**config.mk**
```make
export PLATFORM = asap7
export DESIGN_NAME = dvp_source_emu
export DESIGN_NICKNAME = d
export VERILOG_FILES = /design/src/rtl/dvp_pkg.sv /design/src/rtl/dvp_pattern_gen.sv /design/src/rtl/dvp_source_emu.sv
export SDC_FILE = /design/constraint.sdc
export NUM_CORES = 1
export LEC_CHECK = 0
export ABC_AREA = 1
export BUFFER_PORTS_ARGS = -buffer_cell BUFx2_ASAP7_75t_R
export CORE_AREA = 2 2 18.5 14.6
export CORNER = BC
export CTS_BUF_LIST = BUFx8_ASAP7_75t_R
export DETAILED_ROUTE_END_ITERATION = 10
export DIE_AREA = 0 0 20.5 16.6
export GPL_ROUTABILITY_DRIVEN = 1
export PLACE_DENSITY = 0.8
export SYNTH_ARGS = -nofsm -noshare
export SYNTH_HDL_FRONTEND = slang
export SYNTH_SLANG_ARGS = --single-unit
```
**constraint.sdc**
```tcl
# times in ps, capacitances in fF
create_clock -name I_clk -period 231 [get_ports I_clk]
set_input_delay 0 -clock I_clk [delete_from_list [all_inputs] [get_ports I_clk]]
set_output_delay 0 -clock I_clk [all_outputs]
set_load 5 [all_outputs]
```
**src/rtl/dvp_pkg.sv**
```systemverilog
// Shared types and constants for the DVP source emulator: output formats,
// pattern modes, frame FSM states and the colour-bar palette.
package dvp_pkg;

    localparam int FMT_RGB565 = 0;
    localparam int FMT_RAW10  = 1;

    typedef enum logic [1:0] {
        MODE_BARS  = 2'd0,
        MODE_RAMP  = 2'd1,
        MODE_SOLID = 2'd2,
        MODE_BLACK = 2'd3
    } mode_e;

    typedef enum logic [2:0] {
        ST_IDLE   = 3'd0,
        ST_VSYNC  = 3'd1,
        ST_VBP    = 3'd2,
        ST_ACTIVE = 3'd3,
        ST_VFP    = 3'd4
    } state_e;

    // Eight-bar palette, left to right across the active line.
    function automatic logic [15:0] bar_colour(input logic [2:0] idx);
        logic [15:0] c;
        case (idx)
            3'd0:    c = 16'hFFFF;
            3'd1:    c = 16'hFFE0;
            3'd2:    c = 16'h07FF;
            3'd3:    c = 16'h07E0;
            3'd4:    c = 16'hF81F;
            3'd5:    c = 16'hF800;
            3'd6:    c = 16'h001F;
            default: c = 16'h0000;
        endcase
        return c;
    endfunction

endpackage

```
**src/rtl/dvp_pattern_gen.sv**
```systemverilog
// Combinational RGB565 pixel colour for the current pixel, selected by the
// mode latched at frame start.
module dvp_pattern_gen
    import dvp_pkg::*;
(
    input  logic [1:0]  mode,
    input  logic [15:0] solid,
    input  logic [15:0] x,
    input  logic [15:0] y,
    input  logic [2:0]  bar,
    output logic [15:0] pix
);

    // Pixel colour mux
    always_comb begin
        pix = 16'h0000;
        case (mode_e'(mode))
            MODE_BARS:  pix = bar_colour(bar);
            MODE_RAMP:  pix = x + y;
            MODE_SOLID: pix = solid;
            MODE_BLACK: pix = 16'h0000;
            default:    pix = 16'h0000;
        endcase
    end

endmodule

```
**src/rtl/dvp_source_emu.sv**
```systemverilog
// Camera-side DVP transmitter: frame timing FSM, line/pixel counters and
// beat packing around the pattern generator. All outputs are registered.
module dvp_source_emu
    import dvp_pkg::*;
#(
    parameter int H_ACTIVE  = 640,
    parameter int H_BLANK   = 144,
    parameter int V_ACTIVE  = 480,
    parameter int VS_LINES  = 3,
    parameter int VBP_LINES = 17,
    parameter int VFP_LINES = 10,
    parameter int FORMAT    = 0
) (
    input  logic        I_clk,
    input  logic        I_rst_n,
    input  logic        I_enable,
    input  logic [1:0]  I_mode,
    input  logic [15:0] I_solid,
    output logic        O_vsync,
    output logic        O_href,
    output logic [9:0]  O_pixdata,
    output logic        O_frame_start,
    output logic [15:0] O_frame_cnt
);

    localparam int BPP       = (FORMAT == FMT_RGB565) ? 2 : 1;
    localparam int ACT_BEATS = H_ACTIVE * BPP;
    localparam int LINE      = ACT_BEATS + H_BLANK;
    localparam int BAR_W     = H_ACTIVE / 8;

    state_e      state_r, state_s;
    logic [15:0] h_cnt_r, v_cnt_r;
    logic [15:0] state_lines_s;
    logic        line_end_s, state_done_s, start_s, frame_done_s;
    mode_e       mode_r;
    logic [15:0] solid_r;
    logic [15:0] bar_cnt_r;
    logic [2:0]  bar_idx_r;
    logic [15:0] frame_total_r;
    logic [15:0] x_s, pix_s;
    logic        pix_end_s, href_s;
    logic [9:0]  beat_s;

    logic        vsync_r, href_r, frame_start_r;
    logic [9:0]  pixdata_r;
    logic [15:0] frame_cnt_r;

    assign line_end_s   = (h_cnt_r == 16'(LINE - 1));
    assign state_done_s = line_end_s && (v_cnt_r == state_lines_s - 16'd1);
    assign x_s          = (BPP == 2) ? {1'b0, h_cnt_r[15:1]} : h_cnt_r;
    assign pix_end_s    = (BPP == 1) ? 1'b1 : h_cnt_r[0];
    assign href_s       = (state_r == ST_ACTIVE) && (h_cnt_r < 16'(ACT_BEATS));

    // Frame state register
    always_ff @(posedge I_clk or negedge I_rst_n) begin
        if (!I_rst_n) begin
            state_r <= ST_IDLE;
        end else begin
            state_r <= state_s;
        end
    end

    // Next-state logic; a frame once started always runs to the end of VFP
    always_comb begin
        state_s       = state_r;
        state_lines_s = 16'd1;
        start_s       = 1'b0;
        frame_done_s  = 1'b0;
        case (state_r)
            ST_VSYNC:  state_lines_s = 16'(VS_LINES);
            ST_VBP:    state_lines_s = 16'(VBP_LINES);
            ST_ACTIVE: state_lines_s = 16'(V_ACTIVE);
            ST_VFP:    state_lines_s = 16'(VFP_LINES);
            default:   state_lines_s = 16'd1;
        endcase
        case (state_r)
            ST_IDLE: begin
                if (I_enable) begin
                    state_s = ST_VSYNC;
                    start_s = 1'b1;
                end else begin
                    state_s = ST_IDLE;
                end
            end
            ST_VSYNC:  state_s = state_done_s ? ST_VBP : ST_VSYNC;
            ST_VBP:    state_s = state_done_s ? ST_ACTIVE : ST_VBP;
            ST_ACTIVE: state_s = state_done_s ? ST_VFP : ST_ACTIVE;
            ST_VFP: begin
                if (state_done_s) begin
                    frame_done_s = 1'b1;
                    if (I_enable) begin
                        state_s = ST_VSYNC;
                        start_s = 1'b1;
                    end else begin
                        state_s = ST_IDLE;
                    end
                end else begin
                    state_s = ST_VFP;
                end
            end
            default: state_s = ST_IDLE;
        endcase
    end

    // Beat and line counters; mode and colour are frozen for the whole frame
    always_ff @(posedge I_clk or negedge I_rst_n) begin
        if (!I_rst_n) begin
            h_cnt_r <= 16'd0;
            v_cnt_r <= 16'd0;
            mode_r  <= MODE_BARS;
            solid_r <= 16'h0000;
        end else if (start_s) begin
            h_cnt_r <= 16'd0;
            v_cnt_r <= 16'd0;
            mode_r  <= mode_e'(I_mode);
            solid_r <= I_solid;
        end else if (state_r != ST_IDLE) begin
            if (line_end_s) begin
                h_cnt_r <= 16'd0;
                v_cnt_r <= state_done_s ? 16'd0 : v_cnt_r + 16'd1;
            end else begin
                h_cnt_r <= h_cnt_r + 16'd1;
            end
        end
    end

    // Bar position tracked by a width counter, restarted at every line
    always_ff @(posedge I_clk or negedge I_rst_n) begin
        if (!I_rst_n) begin
            bar_cnt_r <= 16'd0;
            bar_idx_r <= 3'd0;
        end else if (start_s || line_end_s) begin
            bar_cnt_r <= 16'd0;
            bar_idx_r <= 3'd0;
        end else if (href_s && pix_end_s) begin
            if (bar_cnt_r == 16'(BAR_W - 1)) begin
                bar_cnt_r <= 16'd0;
                bar_idx_r <= bar_idx_r + 3'd1;
            end else begin
                bar_cnt_r <= bar_cnt_r + 16'd1;
            end
        end
    end

    // Completed-frame counter
    always_ff @(posedge I_clk or negedge I_rst_n) begin
        if (!I_rst_n) begin
            frame_total_r <= 16'd0;
        end else if (frame_done_s) begin
            frame_total_r <= frame_total_r + 16'd1;
        end
    end

    dvp_pattern_gen u_pattern (
        .mode  (mode_r),
        .solid (solid_r),
        .x     (x_s),
        .y     (v_cnt_r),
        .bar   (bar_idx_r),
        .pix   (pix_s)
    );

    // Beat packing: RGB565 high byte then low byte, RAW10 from the top bits
    always_comb begin
        beat_s = 10'd0;
        if (FORMAT == FMT_RGB565) begin
            if (h_cnt_r[0]) begin
                beat_s = {pix_s[7:0], 2'b00};
            end else begin
                beat_s = {pix_s[15:8], 2'b00};
            end
        end else if (mode_r == MODE_RAMP) begin
            beat_s = pix_s[9:0];
        end else begin
            beat_s = {pix_s[15:11], pix_s[10:6]};
        end
    end

    // Output registers, one clock behind the counters
    always_ff @(posedge I_clk or negedge I_rst_n) begin
        if (!I_rst_n) begin
            vsync_r       <= 1'b0;
            href_r        <= 1'b0;
            pixdata_r     <= 10'd0;
            frame_start_r <= 1'b0;
            frame_cnt_r   <= 16'd0;
        end else begin
            vsync_r       <= (state_r == ST_VSYNC);
            href_r        <= href_s;
            pixdata_r     <= href_s ? beat_s : 10'd0;
            frame_start_r <= (state_r == ST_VSYNC) && (h_cnt_r == 16'd0) && (v_cnt_r == 16'd0);
            frame_cnt_r   <= frame_total_r;
        end
    end

    assign O_vsync       = vsync_r;
    assign O_href        = href_r;
    assign O_pixdata     = pixdata_r;
    assign O_frame_start = frame_start_r;
    assign O_frame_cnt   = frame_cnt_r;

endmodule

```
Word level (Yosys, flattened, before mapping)
Cells that the tools add are included.
Storage, ports and cells
  register bits after elaboration: 117
  input bits: 21
  output and inout bits: 29
  logic and storage cells: 84
Cells by class
  $add $sub $neg: 7
  $lt $le $gt $ge: 1
  equality and inequality tests: 16
  muxes and demuxes: 29
  reduce and logical (&&, ||, !) cells: 18
Operators with widths (number)
  $mux W16: 10
  $pmux W16 S7: 1
  $add A16 B1 Y16 const B: 4
  $pmux W16 S4: 1
  $pmux W9 S4: 1
  $logic_not A16 Y1: 2
  $mux W10: 2
  $add A15 B16 Y16: 1
  $eq A16 B11 Y1 const B: 1
  $eq A16 B16 Y1: 1
  $eq A16 B7 Y1 const B: 1
  $lt A16 B11 Y1 const B: 1
  $sub A16 B1 Y16 const B: 1
  $mux W3: 5
  $pmux W3 S5: 1
  $eq A3 B2 Y1 const B: 4
  $eq A3 B3 Y1 const B: 4
  $reduce_bool A2 Y1: 4
  $eq A3 B1 Y1 const B: 2
  $logic_not A3 Y1: 2
  $mux W1: 6
  $logic_and A1 B1 Y1: 5
  $eq A2 B2 Y1 const B: 2
  $reduce_and A2 Y1: 2
  7 further kinds: 7

Depth between registers and ports, before layout
Gate-level depths: netlist of the first run.
  depth after elaboration: 10
  mapped depth: 13
  mapped depth without buffers: 12

Modules after synthesis
A second synthesis of the first run with hierarchy kept.
Second synthesis, totals
  cells, all modules: 942
  area, all modules: 122.764 um^2
By module, submodules not included
  dvp_source_emu: times used 1, cells each 722, area an instance 100.558 um^2, sequential area each 43.594 um^2
  dvp_pattern_gen: times used 1, cells each 220, area an instance 22.205 um^2, sequential area each 0.000 um^2

Worst setup path before layout of the first run
OpenSTA, ideal clock, no wires.
  kind: register -> register
  from: register state_r[1]
  to: register v_cnt_r[10]
  setup time: 15.3 ps
  arrival: 249.8 ps
  required time: 215.7 ps
  setup slack: -34.0 ps
  cell stages (with the launch flop): 12
  path buffers: 1
  period minus slack after synthesis: 265.0 ps
  path through: DFFASRHQNx1 > NAND2x2 > NOR2x2 > OAI21x1 > NAND2x1 > NAND2x2 > NOR2x2 > AOI21x1 > OAI21x1 > BUFx6f > AO21x1 > OAI21x1
On the way
  longest elaborated chain between the ends: 9
  elaborated cells on any way between the ends: 19
  those cells by class: 1 x add/sub; 5 x eq/ne; 7 x mux; 6 x reduce/logical
RTL lines
  from (decl): RTL line dvp_source_emu.sv:31  | state_e state_r, state_s;
  from (signal assigned): RTL line dvp_source_emu.sv:59  | state_r <= state_s;
  $eq A3 B3 Y1 (tied with other cells): RTL line dvp_source_emu.sv:69, dvp_source_emu.sv:76
  $pmux W9 S4: RTL line dvp_source_emu.sv:69  | case (state_r)
  $sub A16 B1 Y16: RTL line dvp_source_emu.sv:49  | assign state_done_s = line_end_s && (v_cnt_r == state_lines_s - 16'd1);
  $eq A16 B16 Y1: RTL line dvp_source_emu.sv:49
  $logic_and A1 B1 Y1: RTL line dvp_source_emu.sv:49
  $mux W1 / $mux W16 (equally long branches): RTL line dvp_source_emu.sv:89, dvp_source_emu.sv:120
  $pmux W1 S2 / $mux W16 (equally long branches): RTL line dvp_source_emu.sv:76, dvp_source_emu.sv:118
  $reduce_bool A2 Y1 (no source line) / $mux W16 (equally long branches)
  $reduce_and A2 Y1 (no source line) / $mux W16 (equally long branches)
  to (signal assigned): RTL line dvp_source_emu.sv:120  | v_cnt_r <= state_done_s ? 16'd0 : v_cnt_r + 16'd1;
  to (decl): RTL line dvp_source_emu.sv:32  | logic [15:0] h_cnt_r, v_cnt_r;
Several ways; a longest one is shown, not always the timed one. The select of a mux whose other input is x is not followed.
A chain may end at the register's enable or synchronous reset.

Final worst setup path of the first run
  from: register state_r[0]
  to: register solid_r[13]
On the way
  longest elaborated chain between the ends: 7
  elaborated cells on any way between the ends: 11
  those cells by class: 1 x add/sub; 5 x eq/ne; 3 x mux; 2 x reduce/logical
RTL lines
  $eq A3 B3 Y1 (tied with other cells): RTL line dvp_source_emu.sv:69, dvp_source_emu.sv:76
  $pmux W9 S4: RTL line dvp_source_emu.sv:69
  $sub A16 B1 Y16: RTL line dvp_source_emu.sv:49
  $eq A16 B16 Y1: RTL line dvp_source_emu.sv:49
  $logic_and A1 B1 Y1: RTL line dvp_source_emu.sv:49
  $mux W1: RTL line dvp_source_emu.sv:89  | if (state_done_s) begin
  $pmux W1 S2 *: RTL line dvp_source_emu.sv:76  | case (state_r)
  to (signal assigned): RTL line dvp_source_emu.sv:116  | solid_r <= I_solid;
  to (decl): RTL line dvp_source_emu.sv:36  | logic [15:0] solid_r;
Every way passes the cells marked *; elsewhere a longest branch is shown, timed or not.

==> results.ini, run 1 <==
[drt]
wl_per_cell_um = 1.91
drtPass1Iterations = 4
vias = 8853
viasPerCell = 6.54
ant_nets = 0
route.detailed.drc = 0
drt-total-wl_um = 2580
first_iter_violations = 187

[place]
dp_hpwl_um = 1810
gp_congestion = 0.596
numPortBuffers = 47
dpl-instance-area_um2 = 135
dp_slack_ps = -17.8

[sta]
max-slew-margin-rel_pct = 64.5
finalClockSkew_ps = 4.52
maxSlewViolCount = 0
finalSetupViolations = 73
rsz0062_at_grt = yes
worstMarginPinSlew_ps = 114
period_minus_slack_ps = 257
timing.fmax_mhz = 3890
worst_slack_ps = -26.2
hold_viol_final = 0
period_share_pct = 111

[global_route]
grt_pass1_vias = 8019
grt_pass1_wl_um = 3970
track_usage_pct = 8.95
grt_max_degree = 39
grt_remaining_overflow = 0

[worst_setup_path]
critPathMaxStageDelay_ps = 49
crit_path_top_delay_cell = DFFASRHQNx1
path_cells = BUFx3 -> NAND2x2 -> NOR2x2 -> OAI21x1 -> NAND2x1 -> NAND2x2 -> NOR2x2 -> AOI21x1 -> NOR2x2 -> BUFx12f -> NOR2x1 -> AO21x1
critical_path_arrival_ps = 290
cp.required_ps = 264
setup.worst_path.start_class = register
cp_max_fo = 13
critPathKind = reg2reg
rr_startpoint = state_r[0]
cp_common_cell = NOR2x2
cp-end-kind = register
startpoint = state_r[0]

[logic_synthesis]
synthFlopType = DFFASRHQNx1
synth.distinct_cells = 41
ys_warn_count = 1
synth_seq_cells = 115
synth_area_leaders = DFFASRHQNx1, NOR2x1, XOR2x2, NAND2x1, OAI21x1
synth_area_um2 = 115
synth-seq-area-share_pct = 38.0
synth_top_area_share_pct = 38.0
syn-instance-count = 874
synth_top_cell_by_area = DFFASRHQNx1
synth.avg_cell_area_um2 = 0.131
synthArstFlopShare_pct = 100

[floorplan]
rows = 46
die_area_um2 = 340
core_area_um2 = 204
die_x_um = 20.5
ios = 50
die_h_um = 16.6
initial_core_util_pct = 56.2

[power]
p_switching_w = 0.00121
p_comb_share_pct = 49.8
seqPwrFrac_pct = 25.5
p_sw_share_pct = 41.2
p_int_w = 0.00173
p_leak_nw = 91.4
peakVddDrop_mv = 14.5
power_density_nw_per_um2 = 19700
p_clk_share_pct = 24.7

[job]
max-cap-violations = 0

[clocking]
clk_path_buf_depth = 2
clock_latency_ps = 49
cts_tree = built
cts.clk_slew.worst_paths_ps = 13
cts_sinks = 115
cts_max_level = 4
cts-root-buf = BUFx8
cts_buffers = 17

[final_layout]
final_cell_mix = INVx1, BUFx3, BUFx2
n_fill_cell = 883
design_area_um2 = 150
n_antenna_cell = 0
final_common_cell = INVx1
multi_input_area_um2 = 62.2
drive_gt1_share_pct = 39.8
final-seq-area_um2 = 43.6
syn_to_final_growth_pct = 30.6
final_nets = 1271

[run_status]
outcome = complete, but fails checks
violations = setup timing

[hold_path]
hold_path.class = in2reg
worstHoldStart = I_mode[1]

[sequential cells by signal, summed over array words and instances (netlist names)]
register       cells
O_frame_cnt       16
bar_cnt_r         16
frame_total_r     16
h_cnt_r           16
solid_r           16
v_cnt_r           16
O_pixdata          8
bar_idx_r          3
state_r            3
mode_r             2
O_frame_start      1
O_href             1
O_vsync            1
[logic make-up after synthesis]
kind of cell             share of synthesized area [%]
AND/OR/NAND/NOR                                   25.0
AO/OA/AOI/OAI                                     19.4
buffers and inverters                             9.45
flip-flops                                        38.0
XOR/XNOR                                          7.56
adder cells (fa/ha/maj)                          0.407
other                                           0.0763
[metal layers]
layer	GRT usage, %	wire length [um]	vias to the layer above	part of all wire [%]
M6	0	0	0	0
M5	1.80	47	0	1.8
M7	0	0	-	0
M4	2.10	331	61	13
M3	17.6	1300	620	50
M1	-	-	3383	-
M2	22.0	905	4789	35
[power groups by stage]
stage	clock network, W	registers (W)	logic, W
after detailed placement	0	0.000767	0.00132
after global routing	0.000759	0.000758	0.00152
after CTS	0.000728	0.000750	0.00139
final	0.000728	0.000753	0.00147
after floorplan	0	0.000745	0.00107
after global placement	0	0.000767	0.00131
[cells in the mapped netlist (2+ instances only)]
master and n:
NAND3x1 11, XOR2x2 47, AND2x2 32, BUFx6f 6, AO21x1 72, NOR2x1 107, OA21x2 29, INVx1 147
BUFx12f 2, OR4x1 7, AND3x1 31, OR5x1 3, OAI22x1 6, AOI21x1 40, BUFx3 10, NOR3x1 7
BUFx4f 4, BUFx5 2, AND4x1 2, OA211x2 4, NAND2x2 4, AND5x1 2, NOR2x2 9, MAJx2 2
OR2x2 3, OAI21x1 56, DFFASRHQNx1 115, INVx2 7, AND4x2 3, NAND2x1 75, BUFx2 13, XNOR2x2 7
[repair_timing]
action	CTS	global route
pin swaps	20	35
endpoints found under the setup margin	79	85
resized for setup	18	28
hold buffers	73	0
cloned	2	1
setup buffers	9	21
endpoints found under the hold margin	79	0
[per-stage QoR]
stage | TNS [ps] | instances | total power [W] | hold slack, ps | utilization [%]
after floorplan | -1226 | 989 | 0.00182 | -16.9 | -
after global placement | -471 | 1218 | 0.00207 | 4.97 | 66.1
after detailed placement | -759 | 1218 | 0.00209 | 4.99 | 66.1
after CTS | -978 | 1334 | 0.00287 | 0.0312 | 71.9
after global routing | -1865 | 1354 | 0.00304 | 0.150 | 73.4
final | -1272 | 1354 | 0.00295 | 2.47 | 73.4
[area by class of cell]
class                      instances  area share (%)
multi-input combinational        565            41.5
sequential                       115            29.1
timing repair buffer             278            16.3
inverter                         155            4.73
tie                              117            3.42
clock buffer                      17            1.99
tap                               92            1.79
clock inverter                    15            1.15
[final timing paths]
kind | depth (start not counted) | end | slack, ps
max in group asynchronous | 5 | v_cnt_r[15] | 184
worst min-delay path | 5 | mode_r[1] | 2
worst max register to register | 12 | solid_r[13] | -26
worst max-delay path | 12 | solid_r[13] | -26
min in group asynchronous | 5 | frame_total_r[12] | 7
worst min register to register | 1 | O_frame_cnt[3] | 37
[worst max-delay path, delay by kind of cell (launching register included)]
| family | cells | cell delay [ps] |
|---|---|---|
| AND/OR/NAND/NOR | 7 | 97 |
| flip-flops | 1 | 49 |
| buffers and inverters | 2 | 45 |
| AO/OA/AOI/OAI | 3 | 40 |
(Power assumes the default switching activity.)
==> inputs of run 2 (changes only) <==
Settings changed: CORE_AREA 2 2 18.5 14.6 to 2 2 21.7 17, DIE_AREA 0 0 20.5 16.6 to 0 0 23.7 19, PLACE_DENSITY 0.8 to 0.6.
==> run 2 against run 1 <==
Compared with the run above:
- the flow still finishes with violations (setup timing)
- worst hold slack better by 6.3 ps
- setup slack better by 8.9 ps
- sequential power hardly changed
- first-iteration DRC count is 33% lower
- power is 0.21% higher
- cell area is 0.27% higher
- non-clock buffer count is 10 higher
==> results.ini, run 2 (same netlist as run 1, synthesis figures left out) <==
[final_layout]
design_area_um2 = 150  ; +0.27%
stdcell_count = 1380  ; +1.9%
final_common_cell = INVx1
syn_to_final_growth_pct = 30.9
n_antenna_cell = 0  ; unchanged
final_nets = 1281  ; +0.79%
final_cell_mix = INVx1, BUFx3, BUFx2
n_fill_cell = 1488  ; +69%
drive_gt1_share_pct = 39.9  ; +0.080 points

[floorplan]
die_x_um = 23.7  ; +16%
initial_core_util_pct = 40.1  ; -16 points
die_area_um2 = 450  ; +32%
ios = 50  ; unchanged
core_area_um2 = 286  ; +40%
rows = 54  ; +17%
die_h_um = 19  ; +14%

[clocking]
cts_max_level = 4  ; unchanged
cts.clk_slew.worst_paths_ps = 13  ; about the same
cts-root-buf = BUFx8
clk_path_buf_depth = 2  ; unchanged
clock_latency_ps = 50  ; about the same
cts_sinks = 115  ; unchanged
cts_tree = built
cts_buffers = 17  ; unchanged

[sta]
period_share_pct = 107  ; -3.9 points
hold_ws_ps = 8.78  ; +6.31 ps
finalClockSkew_ps = 4.35  ; -0.175 ps
finalSetupViolations = 70  ; -4.1%
hold_viol_final = 0  ; unchanged
worst_slack_ps = -17.2  ; +8.94 ps
period_minus_slack_ps = 248  ; -8.94 ps
max-slew-margin-rel_pct = 55.6  ; -8.9 points
maxSlewViolCount = 0  ; unchanged
timing.fmax_mhz = 4030  ; +3.6%
worstMarginPinSlew_ps = 142  ; +28.6 ps
tns_ps = -762  ; +510 ps
rsz0062_at_grt = yes

[power]
power_density_nw_per_um2 = 19700  ; about the same
peakVddDrop_mv = 5.95  ; -59%
p_leak_nw = 91.9  ; +0.48%

[drt]
viasPerCell = 6.17  ; -5.7%
drtPass1Iterations = 3  ; -1
ant_nets = 0  ; unchanged
vias = 8509  ; -3.9%
wl_per_cell_um = 1.77  ; -7.2%
first_iter_violations = 125  ; -33%
route.detailed.drc = 0  ; unchanged
drt-total-wl_um = 2440  ; -5.5%

[global_route]
grt_use_m2_pct = 17.3  ; -4.7 points
use_m4_pct = 2.37  ; +0.27 points
grt_pass1_wl_um = 3910  ; -1.5%
grtUsagem3_pct = 12.0  ; -5.6 points
grt_pass1_vias = 7689  ; -4.1%
grt_max_degree = 73  ; +87%
track_usage_pct = 6.71  ; -2.2 points
grt_remaining_overflow = 0  ; unchanged
busiest_layer = M2

[worst_setup_path]
cp-end-kind = register
rr_startpoint = state_r[0]
reg2reg_slack_ps = -17  ; +9 ps
critPathKind = reg2reg
critPathTopFamily = simple AND/OR/NAND/NOR gates
setup.worst_path.start_class = register
critical_path_arrival_ps = 282  ; -8 ps
path_cells = BUFx3 -> NAND2x2 -> NOR2x2 -> OAI21x1 -> NAND2x1 -> NAND2x2 -> NOR2x2 -> AOI21x1 -> BUFx3 -> OAI21x1 -> BUFx6f -> NOR2x1 -> NAND2x1 -> OAI21x1
critPathMaxStageDelay_ps = 45  ; -4 ps
cp_max_fo = 6  ; -7
crit_path_top_delay_cell = DFFASRHQNx1
cp.required_ps = 264  ; about the same
cp_common_cell = OAI21x1
worst-path-buf-inv = 3  ; +1
startpoint = state_r[0]

[place]
gp_congestion = 0.552  ; -7.3%
placed_cells = 1234  ; +1.3%
dp_hpwl_um = 1890  ; +4.6%
dpl-instance-area_um2 = 135  ; +0.43%
numPortBuffers = 47  ; unchanged

[run_status]
outcome = complete, but fails checks
violations = setup timing

[hold_path]
hold_path.class = in2async

[job]
max-cap-violations = 0  ; unchanged

-- run 2: area by class of cell --
cell class / count / area [um^2] / area share [%]
clock buffer: 18 / 3.15 / 2.10
clock inverter: 14 / 1.25 / 0.836
inverter: 155 / 7.04 / 4.69
multi-input combinational: 565 / 61.9 / 41.3
sequential: 115 / 43.6 / 29.1
tap: 108 / 3.15 / 2.10
tie: 117 / 5.12 / 3.41
timing repair buffer: 288 / 24.8 / 16.5
-- run 2: power breakdown --
| group | internal [W] | switching, W | total [W] |
|---|---|---|---|
| clock network | 0.000389 | 0.000354 | 0.000742 |
| logic | 0.000723 | 0.000738 | 0.00146 |
| registers | 0.000644 | 0.000107 | 0.000751 |
-- run 2: layer usage --
| layer | part of all wire [%] | routed length, um | up-vias |
|---|---|---|---|
| M1 | - | - | 3403 |
| M2 | 44 | 1070 | 4683 |
| M3 | 46 | 1120 | 366 |
| M4 | 8.5 | 208 | 57 |
| M5 | 1.9 | 47 | 0 |
| M6 | 0 | 0 | 0 |
| M7 | 0 | 0 | - |
-- run 2: path summary, 6_finish.rpt --
kind                       cells after the start         endpoint
setup / recovery                              14     bar_idx_r[1]
hold / removal                                 6        mode_r[0]
setup reg to reg                              14     bar_idx_r[1]
hold reg to reg                                1  O_frame_cnt[10]
max in group asynchronous                      7       v_cnt_r[5]
min in group I_clk                             6       solid_r[4]
-- run 2: through the flow --
stage	power [W]	setup WS [ps]	utilization (%)
after floorplan	0.00182	-31.1	-
after global placement	0.00210	-12.6	47.4
after detailed placement	0.00211	-15.1	47.4
after CTS	0.00292	-15.8	51.7
after global routing	0.00306	-24.6	52.5
final	0.00295	-17.2	52.5
-- run 2: worst register-to-register path: cells and delay by family, from the launching register on --
kind / cells / stage delay [ps]
AOI/OAI and AO/OA: 4 / 46
DFF: 1 / 45
and+or+nand+nor: 7 / 84
buffers and inverters: 3 / 57
-- run 2: repair_timing --
item	4_1_cts	5_1_grt
setup endpoints to repair	73	90
hold endpoints to repair	133	0
resized for setup	12	21
hold buffers	77	0
setup buffers	16	21
gates cloned	3	0
pin swaps	18	34
